===== src/rtl/alu_sweep_pkg.sv =====
// Shared types and constants for the ALU self-test sweep controller.
package alu_sweep_pkg;
  typedef enum logic [1:0] {
    IDLE = 2'd0,
    RUN  = 2'd1,
    DONE = 2'd2
  } state_t;

  localparam logic [15:0] MISR_POLY = 16'h100B;
  localparam logic [15:0] MISR_SEED = 16'hFFFF;
  localparam int          VEC_COUNT = 1024;
  localparam int          VEC_W     = 10;
  localparam logic [VEC_W-1:0] VEC_LAST = VEC_W'(VEC_COUNT - 1);

  function automatic logic [15:0] misr_step(input logic [15:0] sig, input logic [3:0] data);
    return {sig[14:0], 1'b0} ^ (sig[15] ? MISR_POLY : 16'h0000) ^ {12'h000, data};
  endfunction
endpackage


===== src/rtl/alu_sweep_misr.sv =====
// 16-bit multiple-input signature register; load reseeds, enable folds in one 4-bit result.
module alu_sweep_misr
  import alu_sweep_pkg::*;
(
  input  logic        clk,
  input  logic        load,
  input  logic        enable,
  input  logic [3:0]  data,
  output logic [15:0] sig,
  output logic [15:0] sig_nxt
);

  assign sig_nxt = misr_step(sig, data);

  // Pure datapath state: always seeded by load before it is observed.
  always_ff @(posedge clk) begin
    if (load) begin
      sig <= MISR_SEED;
    end else if (enable) begin
      sig <= sig_nxt;
    end
  end

endmodule


===== src/rtl/alu_sweep_ctrl.sv =====
// Exhaustive {op,A,B} sweep sequencer driving an external ALU and checking its MISR signature.
// Optional continuous mode (cont input, fail_count output) is built when ALU_SWEEP_CONT_EN is defined.
module alu_sweep_ctrl
  import alu_sweep_pkg::*;
#(
  parameter int SETTLE_CYCLES = 1
) (
  input  logic        clk,
  input  logic        rst_n,
  input  logic        start,
  input  logic        abort,
`ifdef ALU_SWEEP_CONT_EN
  input  logic        cont,
  output logic [7:0]  fail_count,
`endif
  input  logic [15:0] expected_sig,
  input  logic [3:0]  alu_result,
  output logic [3:0]  alu_a,
  output logic [3:0]  alu_b,
  output logic [1:0]  alu_op,
  output logic        busy,
  output logic        done,
  output logic        pass,
  output logic [15:0] signature
);

  localparam logic [3:0] SETTLE_LAST = 4'(SETTLE_CYCLES - 1);

  state_t           state, state_nxt;
  logic [VEC_W-1:0] idx, idx_nxt;
  logic [3:0]       settle, settle_nxt;
  logic             misr_load, misr_en, finish, clear;
  logic             last_settle;
  logic [15:0]      misr_sig, misr_nxt;

  assign last_settle = (settle == SETTLE_LAST);

  always_comb begin
    state_nxt  = state;
    idx_nxt    = idx;
    settle_nxt = settle;
    misr_load  = 1'b0;
    misr_en    = 1'b0;
    finish     = 1'b0;
    clear      = 1'b0;
    unique case (state)
      IDLE: begin
        if (start && !abort) begin
          state_nxt  = RUN;
          idx_nxt    = '0;
          settle_nxt = '0;
          misr_load  = 1'b1;
          clear      = 1'b1;
        end
      end
      RUN: begin
        if (abort) begin
          state_nxt  = IDLE;
          idx_nxt    = '0;
          settle_nxt = '0;
        end else if (last_settle) begin
          misr_en    = 1'b1;
          settle_nxt = '0;
          if (idx == VEC_LAST) begin
            state_nxt = DONE;
            idx_nxt   = '0;
            finish    = 1'b1;
          end else begin
            idx_nxt = idx + 1'b1;
          end
        end else begin
          settle_nxt = settle + 1'b1;
        end
      end
      DONE: begin
        state_nxt = IDLE;
`ifdef ALU_SWEEP_CONT_EN
        if (cont) begin
          state_nxt = RUN;
          misr_load = 1'b1;
        end
`endif
      end
      default: state_nxt = IDLE;
    endcase
  end

  always_ff @(posedge clk or negedge rst_n) begin
    if (!rst_n) begin
      state  <= IDLE;
      idx    <= '0;
      settle <= '0;
    end else begin
      state  <= state_nxt;
      idx    <= idx_nxt;
      settle <= settle_nxt;
    end
  end

  // Result registers: include the final sample, so they are valid in the DONE cycle.
  always_ff @(posedge clk or negedge rst_n) begin
    if (!rst_n) begin
      pass      <= 1'b0;
      signature <= '0;
    end else if (clear) begin
      pass      <= 1'b0;
      signature <= '0;
    end else if (finish) begin
      pass      <= (misr_nxt == expected_sig);
      signature <= misr_nxt;
    end
  end

`ifdef ALU_SWEEP_CONT_EN
  function automatic logic [7:0] sat_inc8(input logic [7:0] v);
    return (v == 8'hFF) ? v : v + 8'd1;
  endfunction

  always_ff @(posedge clk or negedge rst_n) begin
    if (!rst_n) begin
      fail_count <= '0;
    end else if (clear) begin
      fail_count <= '0;
    end else if (finish && (misr_nxt != expected_sig)) begin
      fail_count <= sat_inc8(fail_count);
    end
  end
`endif

  alu_sweep_misr u_misr (
    .clk     (clk),
    .load    (misr_load),
    .enable  (misr_en),
    .data    (alu_result),
    .sig     (misr_sig),
    .sig_nxt (misr_nxt)
  );

  assign {alu_op, alu_a, alu_b} = (state == RUN) ? idx : '0;
  assign busy = (state == RUN);
  assign done = (state == DONE);

endmodule


===== config.mk =====
export PLATFORM = asap7
export DESIGN_NAME = alu_sweep_ctrl
export DESIGN_NICKNAME = d
export VERILOG_FILES = /design/src/rtl/alu_sweep_pkg.sv /design/src/rtl/alu_sweep_misr.sv /design/src/rtl/alu_sweep_ctrl.sv
export SDC_FILE = /design/constraint.sdc
export NUM_CORES = 1
export LEC_CHECK = 0
export ABC_CLOCK_PERIOD_IN_PS = 300
export BUFFER_PORTS_ARGS = -buffer_cell BUFx2_ASAP7_75t_R
export CAP_MARGIN = 20
export CORE_MARGIN = 2
export CORE_UTILIZATION = 57
export CORNER = BC
export DETAILED_ROUTE_END_ITERATION = 7
export PLACE_DENSITY = 0.82
export SLEW_MARGIN = 0
export SYNTH_ARGS = -nofsm -noshare
export SYNTH_HDL_FRONTEND = slang
export SYNTH_SLANG_ARGS = --single-unit

===== constraint.sdc =====
# times in ps, capacitances in fF
create_clock -name clk -period 300 [get_ports clk]
set_clock_uncertainty 20 [all_clocks]
set_input_delay 60 -clock clk [delete_from_list [all_inputs] [get_ports clk]]
set_output_delay 60 -clock clk [all_outputs]
set_load 5 [all_outputs]

**Yosys cells after proc, flatten, opt, wreduce, memory -nomap -nowiden**

Index checks and enable logic that the tools add are counted.

- Flip-flop bits (word level): 49
- Latch bits: 0
- Bits in writable memories: 0
- Memory bits (read-only): 0
- Input port bits: 24
- Output and inout bits: 29
- Word-level logic and storage cells: 55
- Memories kept: 0

- $add $sub $neg: 2
- $mul: 0
- Div/mod/pow operators: 0
- Magnitude comparators: 0
- Equality and inequality tests: 7
- Shift-type cells: 0
- Mux-type cells: 29
- Bitwise operators: 2
- Reduce and logical (&&, ||, !) cells: 9

Operators by type and width:

| cell | count |
|---|---|
| 10-bit two-way mux | 5 |
| 16-bit two-way mux | 2 |
| 10-bit one-hot mux with 2 select lines | 1 |
| 16-bit == test | 1 |
| 16-bit XOR | 1 |
| 16-bit by 4-bit XOR with 16-bit output | 1 |
| 13-bit two-way mux | 1 |
| 4-bit two-way mux | 3 |
| 1-bit two-way mux | 11 |
| 10-bit by 1-bit adder with 10-bit output (second input constant) | 1 |
| 10-bit == test (second input constant) | 1 |
| 2-bit two-way mux | 4 |
| 4-bit one-hot mux with 2 select lines | 1 |
| 3-bit by 2-bit != test with 1-bit output (second input constant) | 2 |
| 3-bit AND reduction | 2 |
| 4-bit by 1-bit adder with 4-bit output (second input constant) | 1 |
| 4-bit logical NOT | 1 |
| 2-bit one-hot mux with 2 select lines | 1 |
| 2-bit nonzero test | 2 |
| 2-bit by 1-bit == test with 1-bit output (second input constant) | 1 |
| 2-bit == test (second input constant) | 1 |
| 2-bit logical NOT | 1 |
| 2-bit != test (second input constant) | 1 |
| 2-bit AND reduction | 1 |
| other kinds (2) | 2 |

**Depth between registers and ports, before layout**

Gate-level depths: netlist of run 1.

- Depth in word-level cells: 7
- Depth in mapped cells: 7

**Hierarchy**

Synthesis of run 1 repeated with hierarchy kept, for this count alone.

- Cell total of the unflattened synthesis: 312
- Area total of the unflattened synthesis: 40.722 um^2

Modules (own cells, without submodules):

| module | times used | cells an instance | area each (um^2) | sequential area each (um^2) |
|---|---|---|---|---|
| alu_sweep_ctrl | 1 | 209 | 28.650 | 12.510 |
| alu_sweep_misr | 1 | 103 | 12.072 | 4.666 |

**Worst setup path before layout of run 1**

No wires, ideal clock.

- Path type: register to register
- Start point: reg state[0]
- End point: reg settle[0]
- Library setup time: 14.7 ps
- Data arrival time: 182.1 ps
- Setup slack: 83.2 ps
- Stages on the path, launching flop included: 7
- Buffers on the path: 1
- Clock period less this slack: 216.8 ps
- Cell sequence: DFFASRHQNx1 > INVx2 > AO21x1 > AND2x2 > BUFx3 > XNOR2x2 > AND2x2

- Cells in the longest elaborated chain, start to end: 3

Ends and longest elaborated chain:

| element | line | RTL |
|---|---|---|
| start: declaration | alu_sweep_ctrl.sv:29 | `state_t state, state_nxt;` |
| start signal: assignment | alu_sweep_ctrl.sv:94 | `state <= state_nxt;` |
| 2-bit by 1-bit == test with 1-bit output or 2-bit logical NOT (tied branches) | alu_sweep_ctrl.sv:46 | `unique case (state)` |
| 2-bit nonzero test (no line) or 2-bit != test (tied branches) | - |  |
| 2-bit AND reduction (no line) | - |  |
| end signal: assignment | alu_sweep_ctrl.sv:96 | `settle <= settle_nxt;` |
| end: declaration | alu_sweep_ctrl.sv:31 | `logic [3:0] settle, settle_nxt;` |

Parallel ways exist; a longest one is shown, timed or not.
A chain may end at the register's enable or synchronous reset.

**Worst setup path after layout of run 1**

- Start point: reg state[1]
- End point: out alu_a[0]

- Cells in the longest elaborated chain, start to end: 2

Ends and longest elaborated chain:

| element | line | RTL |
|---|---|---|
| 2-bit by 1-bit == test with 1-bit output | alu_sweep_ctrl.sv:139 | `assign {alu_op, alu_a, alu_b} = (state == RUN) ? idx : '0;` |
| 10-bit two-way mux | alu_sweep_ctrl.sv:139 |  |
| end: declaration | alu_sweep_ctrl.sv:18 | `output logic [3:0] alu_a,` |

No other way between the ends.

==> flow_summary.json, run 1 <==
{
  "outcome": "complete, no violations",
  "cpMaxStageDelayCell": "DFFASRHQNx1",
  "synthDistinctLibCells": 35,
  "start_util_pct": 59.0,
  "cts_setup_buffers": 0,
  "fin_nets": 370,
  "crit_path_max_fanout": 13,
  "die_area_um2": 151,
  "post-route-drc-count": 0,
  "final_common_cell": "BUFx2",
  "routed_via_density": 6.58,
  "critPathMaxStageDelay_ps": 80,
  "cts_resized": 0,
  "worstMarginPinSlew_ps": 107,
  "fin_setup_tns_ps": 0,
  "place.gp.congestion": 0.585,
  "grt_max_degree": 34,
  "io_pins": 53,
  "arrival_ps": 207,
  "intPower_mw": 0.311,
  "pwr-share-seq_pct": 46.1,
  "drtIter0Drc": 67,
  "postCtsHoldBufs": 0,
  "core_um2": 66.5,
  "die_w_um": 12.3,
  "wl_per_cell_um": 1.87,
  "clkTransAtPathRegs_ps": 35,
  "p_comb_share_pct": 30.3,
  "drtAntennaViolNets": 0,
  "synth.cell_area_um2": 39.2,
  "critPathRequiredTime_ps": 220,
  "setup_viol": 0,
  "cts_sinks": 49,
  "clock_latency_ps": 44,
  "ir_drop_mv": 2.69,
  "critPathKind": "reg -> out",
  "period_needed_ps": 287,
  "rows": 30,
  "cp_top_family": "flip-flops",
  "drv_slew": 0,
  "synth_cells": 265,
  "yosysWarningCount": 1,
  "path_cells": "NAND2x1 -> NOR2x1 -> BUFx2",
  "holdWs_ps": 8.32,
  "drv_cap": 0,
  "port_buffers": 52,
  "synth.largest_area_cell": "DFFASRHQNx1",
  "mostFrequentLayoutCells": "BUFx2, DFFASRHQNx1, TIEHIx1, INVx1",
  "switching_share_pct": 37.6,
  "fin_crit_sh_pct": 95.6,
  "drt_pass1_iterations": 3,
  "dp_hpwl_um": 598,
  "cellPowerDensity_nw_per_um2": 10900,
  "cts_buffers": 5,
  "max_freq_mhz": 3490,
  "regArea_um2": 17.2,
  "final_hold_viol_count": 0,
  "power.net_switching_mw": 0.188,
  "grt_pass1_wl_um": 1220,
  "power_mw": 0.499,
  "drive_gt1_share_pct": 36.3,
  "num_vias": 2679,
  "synth_top_area_share_pct": 31.9,
  "syn_to_final_growth_pct": 17.1,
  "root_buffer": "BUFx2",
  "fill_cells": 358,
  "path_buf_inv": 1,
  "p_clk_share_pct": 23.6,
  "clk_path_buf_depth": 2,
  "cts_max_level": 2,
  "relSlewSlack_pct": 66.6,
  "postSynthAreaPerCell_um2": 0.148,
  "start_kind": "flop",
  "p_leak_nw": 24.7,
  "grt_overflow": 0,
  "track_usage_pct": 6.20,
  "first_global_vias": 2477,
  "die_h_um": 12.3,
  "antennaDiodeCount": 0,
  "routed_wl_um": 760,
  "synth_area_leaders": "DFFASRHQNx1, DFFHQNx1, OAI22x1",
  "ys_ff_latch": 49,
  "seq_area_frac_synth_pct": 43.8,
  "multiInputGateArea_um2": 19.6,
  "grt_setup_unrepaired": "no",
  "endpoint_kind": "output port",
  "cts_tree": "built",
  "hp-class": "in -> async"
}
==> power groups by stage <==
stage	Clock (mW)	Combinational (mW)	Sequential (mW)
final	0.118	0.151	0.230
after detailed placement	0	0.151	0.236
after floorplan	0	0.132	0.233
after CTS	0.119	0.151	0.230
after global placement	0	0.149	0.236
after global routing	0.127	0.157	0.231
==> final timing paths <==
path | start | to | slack, ps | cells after the start
worst max-delay path | state[1] | alu_a[0] | 13 | 3
worst min-delay path | rst_n | signature[0] | 8 | 1
worst max register to register | state[1] | idx[1] | 53 | 5
worst min register to register | signature[15] | signature[15] | 18 | 1
max in group asynchronous | rst_n | idx[0] | 225 | 1
min in group clk | signature[15] | signature[15] | 18 | 1
==> registers in the layout (all words and copies together), names as in the netlist <==
signal / count
signature: 16
u_misr.sig: 16
idx: 10
settle: 4
state: 2
pass: 1
==> Yosys cell counts <==
master        n
AND2x2       19
AND3x1       10
AND4x1        4
AND5x1        5
AO21x1       17
AO21x2        2
AO221x1       3
AO31x2        1
AO32x1        3
AOI211x1      1
AOI21x1       3
BUFx2         6
BUFx3         5
BUFx6f        1
DFFASRHQNx1  33
DFFHQNx1     16
INVx1        31
INVx2         1
NAND2x1      19
NAND2x2       2
NAND3x2       1
NOR2x1       14
NOR3x2        1
OA211x2       2
OA21x2        2
OA31x2        1
OAI21x1       4
OAI22x1      16
OR2x2         5
OR3x1         5
OR4x1         4
OR5x2         1
TIEHIx1       1
XNOR2x2      12
XOR2x2       14
==> per-layer routing <==
layer | vias up | global-route usage [%] | routed length, um
M7 | - | 0 | 0
M6 | 0 | 0 | 0
M5 | 0 | 2.79 | 51
M4 | 47 | 1.98 | 64
M3 | 151 | 12.3 | 363
M2 | 1466 | 13.2 | 280
M1 | 1015 | - | -
==> logic make-up (layout without fill, tap and decap cells) <==
family | after synthesis | count (layout) | share of synthesized area (%)
AND/OR/NAND/NOR | 90 | 90 | 22.2
AO/OA/AOI/OAI | 55 | 55 | 17.1
flip-flops | 49 | 49 | 43.8
buffers and inverters | 44 | 94 | 6.21
XOR/XNOR | 26 | 26 | 10.6
other | 1 | 33 | 0.112
==> cell type report <==
type / count / share of cell area, %
multi-input cells: 171 / 42.6
flip-flops and latches: 49 / 37.4
repair buffers: 54 / 8.63
well taps: 60 / 3.81
tie cells: 33 / 3.14
inverters: 32 / 3.08
clock buffers: 5 / 0.793
clock inverters: 3 / 0.571
==> metrics by stage <==
stage / area [um^2] / worst slack (ps) / utilization (%) / instances
floorplan: 40.6 / 83.2 / - / 297
global placement: 45.3 / 60.0 / 68.2 / 399
detailed placement: 45.3 / 56.6 / 68.2 / 399
CTS: 45.9 / 11.6 / 69.1 / 407
global route: 45.9 / 3.86 / 69.1 / 407
finish: 45.9 / 13.2 / 69.1 / 407
(Power assumes the default switching activity.)
==> inputs of run 2 (changes only) <==
REMOVE_ABC_BUFFERS = 1   (was default)
==> run 2 against run 1 <==
Register-to-register slack improved by 8 ps. Final cell count increased by 0.25%. Total power increased by 8.3%. Non-clock buffer count increased by 1. Clock power increased by 36%. Utilization increased by 0.68 points. Final area increased by 0.98%. Die area unchanged. First-iteration DRC count increased by 43%.
==> flow_summary.json, run 2 (synthesis results as in run 1) <==
{
  "clk_path_buf_depth": 2,
  "first_global_vias": 2465,
  "setup_viol": 0,
  "fin_nets": 371,
  "root_buffer": "BUFx2",
  "cts_sinks": 49,
  "drtIter0Drc": 96,
  "cellPowerDensity_nw_per_um2": 11600,
  "p_clk_share_pct": 29.6,
  "dp_hpwl_um": 586,
  "intPower_mw": 0.358,
  "fin_setup_tns_ps": 0,
  "hp-class": "in -> async",
  "dp.cells": 400,
  "die_h_um": 12.3,
  "drive_gt1_share_pct": 36.5,
  "r2r_start": "settle[1]",
  "die_w_um": 12.3,
  "fill_cells": 349,
  "p_comb_share_pct": 27.9,
  "relSlewSlack_pct": 66.1,
  "core_um2": 66.5,
  "start_kind": "flop",
  "place.gp.congestion": 0.549,
  "period_needed_ps": 277,
  "cts_resized": 0,
  "fin_crit_sh_pct": 92.2,
  "max_freq_mhz": 3620,
  "crit_path_max_fanout": 8,
  "die_area_um2": 151,
  "syn_to_final_growth_pct": 18.3,
  "drtAntennaViolNets": 0,
  "cts_max_level": 2,
  "grt_pass1_wl_um": 1220,
  "num_vias": 2639,
  "ff2ff_path_depth": 4,
  "r2r_end": "pass",
  "final_cell_count_no_fill": 408,
  "drv_slew": 0,
  "rows": 30,
  "start_util_pct": 59.0,
  "power.net_switching_mw": 0.182,
  "arrival_ps": 197,
  "cts_setup_buffers": 0,
  "port_buffers": 52,
  "clkTransAtPathRegs_ps": 33,
  "wl_per_cell_um": 1.84,
  "critPathRequiredTime_ps": 220,
  "drv_cap": 0,
  "cts_tree": "built",
  "antennaDiodeCount": 0,
  "p_leak_nw": 25.3,
  "grt_max_degree": 34,
  "top_regs": "signature (16), u_misr.sig (16), idx (10)",
  "ir_drop_mv": 3.10,
  "track_usage_pct": 6.24,
  "grt_overflow": 0,
  "drt_pass1_iterations": 3,
  "routed_wl_um": 752,
  "switching_share_pct": 33.8,
  "final_hold_viol_count": 0,
  "post-route-drc-count": 0,
  "grt_setup_unrepaired": "no",
  "pwr-share-seq_pct": 42.6,
  "regToRegSetupSlack_ps": 61,
  "final_common_cell": "BUFx2",
  "worstMarginPinSlew_ps": 109,
  "outcome": "complete, no violations",
  "critPathKind": "reg -> out",
  "clock_latency_ps": 43,
  "io_pins": 53,
  "endpoint_kind": "output port",
  "routed_via_density": 6.47,
  "cts_buffers": 5,
  "postCtsHoldBufs": 0,
  "mostFrequentLayoutCells": "BUFx2, DFFASRHQNx1, TIEHIx1, INVx1"
}
-- run 2: cell count changes in the layout (fill, tap and decap cells not counted), sizes merged --
cell,delta
INV,-2
BUF,+3
-- run 2: how the worst max path moves through the flow --
stage,start,endpoint,slack [ps],depth (start not counted)
2_1_floorplan,state[1],pass,41,5
3_3_place_gp,abort,u_misr.sig[8],66,7
3_5_place_dp,settle[2],u_misr.sig[5],64,6
4_1_cts,state[0],alu_b[1],23,4
5_1_grt,state[0],alu_b[1],13,4
6_report,state[0],alu_b[1],23,4
-- run 2: layout make-up --
cell class	instances	area (um^2)	share of cell area (%)
Tap cell	60	1.75	3.77
Sequential cell	49	17.2	37.0
Clock buffer	7	0.919	1.98
Timing Repair Buffer	55	4.05	8.74
Tie cell	33	1.44	3.11
Multi-Input combinational cell	171	19.6	42.2
Inverter	32	1.41	3.05
Clock inverter	1	0.0729	0.157
-- run 2: layer usage --
metal | up-vias | part of all wire (%) | global-route usage [%] | wire (um)
M7 | - | 0 | 0 | 0
M6 | 0 | 0 | 0 | 0
M5 | 0 | 6.1 | 2.33 | 46
M4 | 34 | 11 | 2.78 | 79
M3 | 157 | 47 | 11.6 | 352
M2 | 1430 | 36 | 14.0 | 273
M1 | 1018 | - | - | -
-- run 2: power by group through the flow --
stage               Clock, mW  Combinational, mW  Sequential (mW)
floorplan                   0              0.126            0.233
global placement            0              0.149            0.236
detailed placement          0              0.151            0.236
CTS                     0.160              0.151            0.230
global route            0.168              0.157            0.232
finish                  0.160              0.151            0.230
-- run 2: per-stage QoR --
stage	total power [mW]	hold slack (ps)	util, %	setup slack (ps)	area, um^2
finish	0.540	10.1	69.8	23.5	46.4
floorplan	0.359	17.4	-	40.5	39.6
detailed placement	0.387	18.6	68.3	63.7	45.4
global route	0.557	10.8	69.8	12.9	46.4
global placement	0.385	18.7	68.3	66.2	45.4
CTS	0.541	11.6	69.8	23.1	46.4
-- run 2: critical path, cell delays in order (launching register included) --
cell,delay (ps)
DFFASRHQNx1,64
INVx2,20
NAND2x1,34
NOR2x1,13
BUFx2,21
==> inputs of run 3 (changes only) <==
SYNTH_HIERARCHICAL = 1   (was default)
SYNTH_MINIMUM_KEEP_SIZE = 0   (was default)
==> run 3 against run 2 <==
Global-route usage shrank 0.31 points. Count of clock-buffer cells in the layout grew 1. Register-to-register slack lost 26 ps. Area after synthesis grew 3.4%. Combinational power grew to 2.6 times the previous value. Worst hold slack lost 1.6 ps. Critical path depth grew 1. Critical path type is now reg -> reg. Final cell count grew 7.1%. Critical endpoint is now signature[7]. First-iteration DRC count shrank 24%. Sequential cell count is the same.
==> flow_summary.json, run 3 <==
{
  "max_freq_mhz": 3780,
  "io_pins": 53,
  "ff2ff_path_depth": 5,
  "cts_resized": 0,
  "place.gp.congestion": 0.569,
  "num_vias": 2766,
  "antennaDiodeCount": 0,
  "clk_path_buf_depth": 2,
  "synth.cell_area_um2": 40.5,
  "core_um2": 67.8,
  "final_common_cell": "BUFx2",
  "cts_buffers": 5,
  "critPathKind": "reg -> reg",
  "relSlewSlack_pct": 65.5,
  "final_hold_viol_count": 0,
  "cts_tree": "built",
  "ir_drop_mv": 4.06,
  "final_core_util_pct": 68.1,
  "regToRegSetupSlack_ps": 35,
  "start_util_pct": 59.8,
  "wl_m4_um": 81,
  "cts_max_level": 2,
  "drt-m2-wl_um": 261,
  "outcome": "complete, no violations",
  "postCtsHoldBufs": 0,
  "fin_setup_tns_ps": 0,
  "period_needed_ps": 265,
  "grt_pass1_wl_um": 1210,
  "postSynthAreaPerCell_um2": 0.132,
  "drv_slew": 0,
  "drtAntennaViolNets": 0,
  "r2r_start": "idx[0]",
  "drt_pass1_iterations": 4,
  "clock_latency_ps": 43,
  "die_area_um2": 155,
  "critPathRequiredTime_ps": 318,
  "cellPowerDensity_nw_per_um2": 17200,
  "die_w_um": 12.4,
  "post-route-drc-count": 0,
  "track_usage_pct": 5.93,
  "start_kind": "flop",
  "routed_wl_um": 752,
  "arrival_ps": 283,
  "die_h_um": 12.4,
  "p_leak_nw": 26.1,
  "rows": 30,
  "first_global_vias": 2540,
  "drtIter0Drc": 73,
  "syn_to_final_growth_pct": 13.9,
  "final_cell_count_no_fill": 437,
  "drive_gt1_share_pct": 32.9,
  "yosysWarningCount": 33,
  "multiInputGateArea_um2": 19.0,
  "hp-class": "in -> async",
  "synth_cells": 308,
  "grt_setup_unrepaired": "no",
  "cts_setup_buffers": 0,
  "fin_crit_sh_pct": 88.3,
  "grt_overflow": 0,
  "routed_via_density": 6.33,
  "dp_hpwl_um": 598,
  "clkTransAtPathRegs_ps": 33,
  "top_regs": "signature (16), u_misr/sig (16), idx (10)",
  "endpoint_kind": "flop",
  "fill_cells": 356,
  "crit_path_max_fanout": 17,
  "port_buffers": 52,
  "root_buffer": "BUFx2",
  "regArea_um2": 17.2,
  "drv_cap": 0,
  "r2r_end": "signature[7]",
  "setup_viol": 0,
  "wl_m3_um": 377,
  "dp.cells": 429,
  "grt_max_degree": 34,
  "fin_nets": 400,
  "mostFrequentLayoutCells": "BUFx2, INVx1, AO21x1, DFFASRHQNx1, TIEHIx1",
  "worstMarginPinSlew_ps": 110,
  "critPathLaunch": "idx[0]",
  "wl_per_cell_um": 1.72,
  "cts_sinks": 49
}
run 3: cell count changes in the layout (fill, tap and decap cells not counted), sizes merged, moves of 4 or more:
| cell | previous run | this run |
|---|---|---|
| AND3 | 10 | 28 |
| AND4 | 4 | 8 |
| AO21 | 19 | 47 |
| INV | 33 | 46 |
| NAND2 | 21 | 15 |
| NOR2 | 14 | 10 |
| OAI22 | 16 | 0 |
| XNOR2 | 12 | 22 |
| XOR2 | 14 | 1 |
run 3: worst max-delay path by stage:
| stage | to | slack (ps) | depth (start not counted) |
|---|---|---|---|
| floorplan | u_misr/sig[10] | 30 | 5 |
| global placement | signature[9] | 43 | 5 |
| detailed placement | signature[11] | 40 | 5 |
| CTS | alu_a[2] | 34 | 5 |
| global route | alu_a[2] | 28 | 5 |
| finish | signature[7] | 35 | 5 |
run 3: critical path, stage by stage (launching register included):
cell and delay (ps):
DFFASRHQNx1 58, OR5x1 53, OR4x1 38, OR4x2 54, AND3x1 21, AO21x2 17
run 3: stage by stage:
stage	cell area [um^2]	hold slack (ps)	setup slack (ps)	power, mW
after detailed placement	45.5	22.8	40.0	0.687
after global placement	45.5	21.5	43.0	0.683
after global routing	46.2	9.36	28.3	0.823
after floorplan	39.7	19.0	30.2	0.624
final	46.2	8.56	35.2	0.795
after CTS	46.2	12.5	33.8	0.796
run 3: final cells by class:
cell class | instances | area share (%)
Multi-Input combinational cell | 185 | 41.2
Tap cell | 60 | 3.79
Inverter | 46 | 4.39
Clock buffer | 8 | 1.36
Tie cell | 33 | 3.13
Timing Repair Buffer | 56 | 8.97
Sequential cell | 49 | 37.2
run 3: power breakdown:
part	switching, mW	total, mW	internal, mW
Sequential	0.0439	0.290	0.246
Combinational	0.207	0.390	0.184
Clock	0.0751	0.114	0.0391
run 3: layer usage:
| metal | part of all wire [%] | track usage [%] |
|---|---|---|
| M7 | 0 | 0 |
| M2 | 35 | 12.4 |
| M4 | 11 | 2.33 |
| M3 | 50 | 12.4 |
| M6 | 0 | 0 |
| M5 | 4.3 | 1.69 |
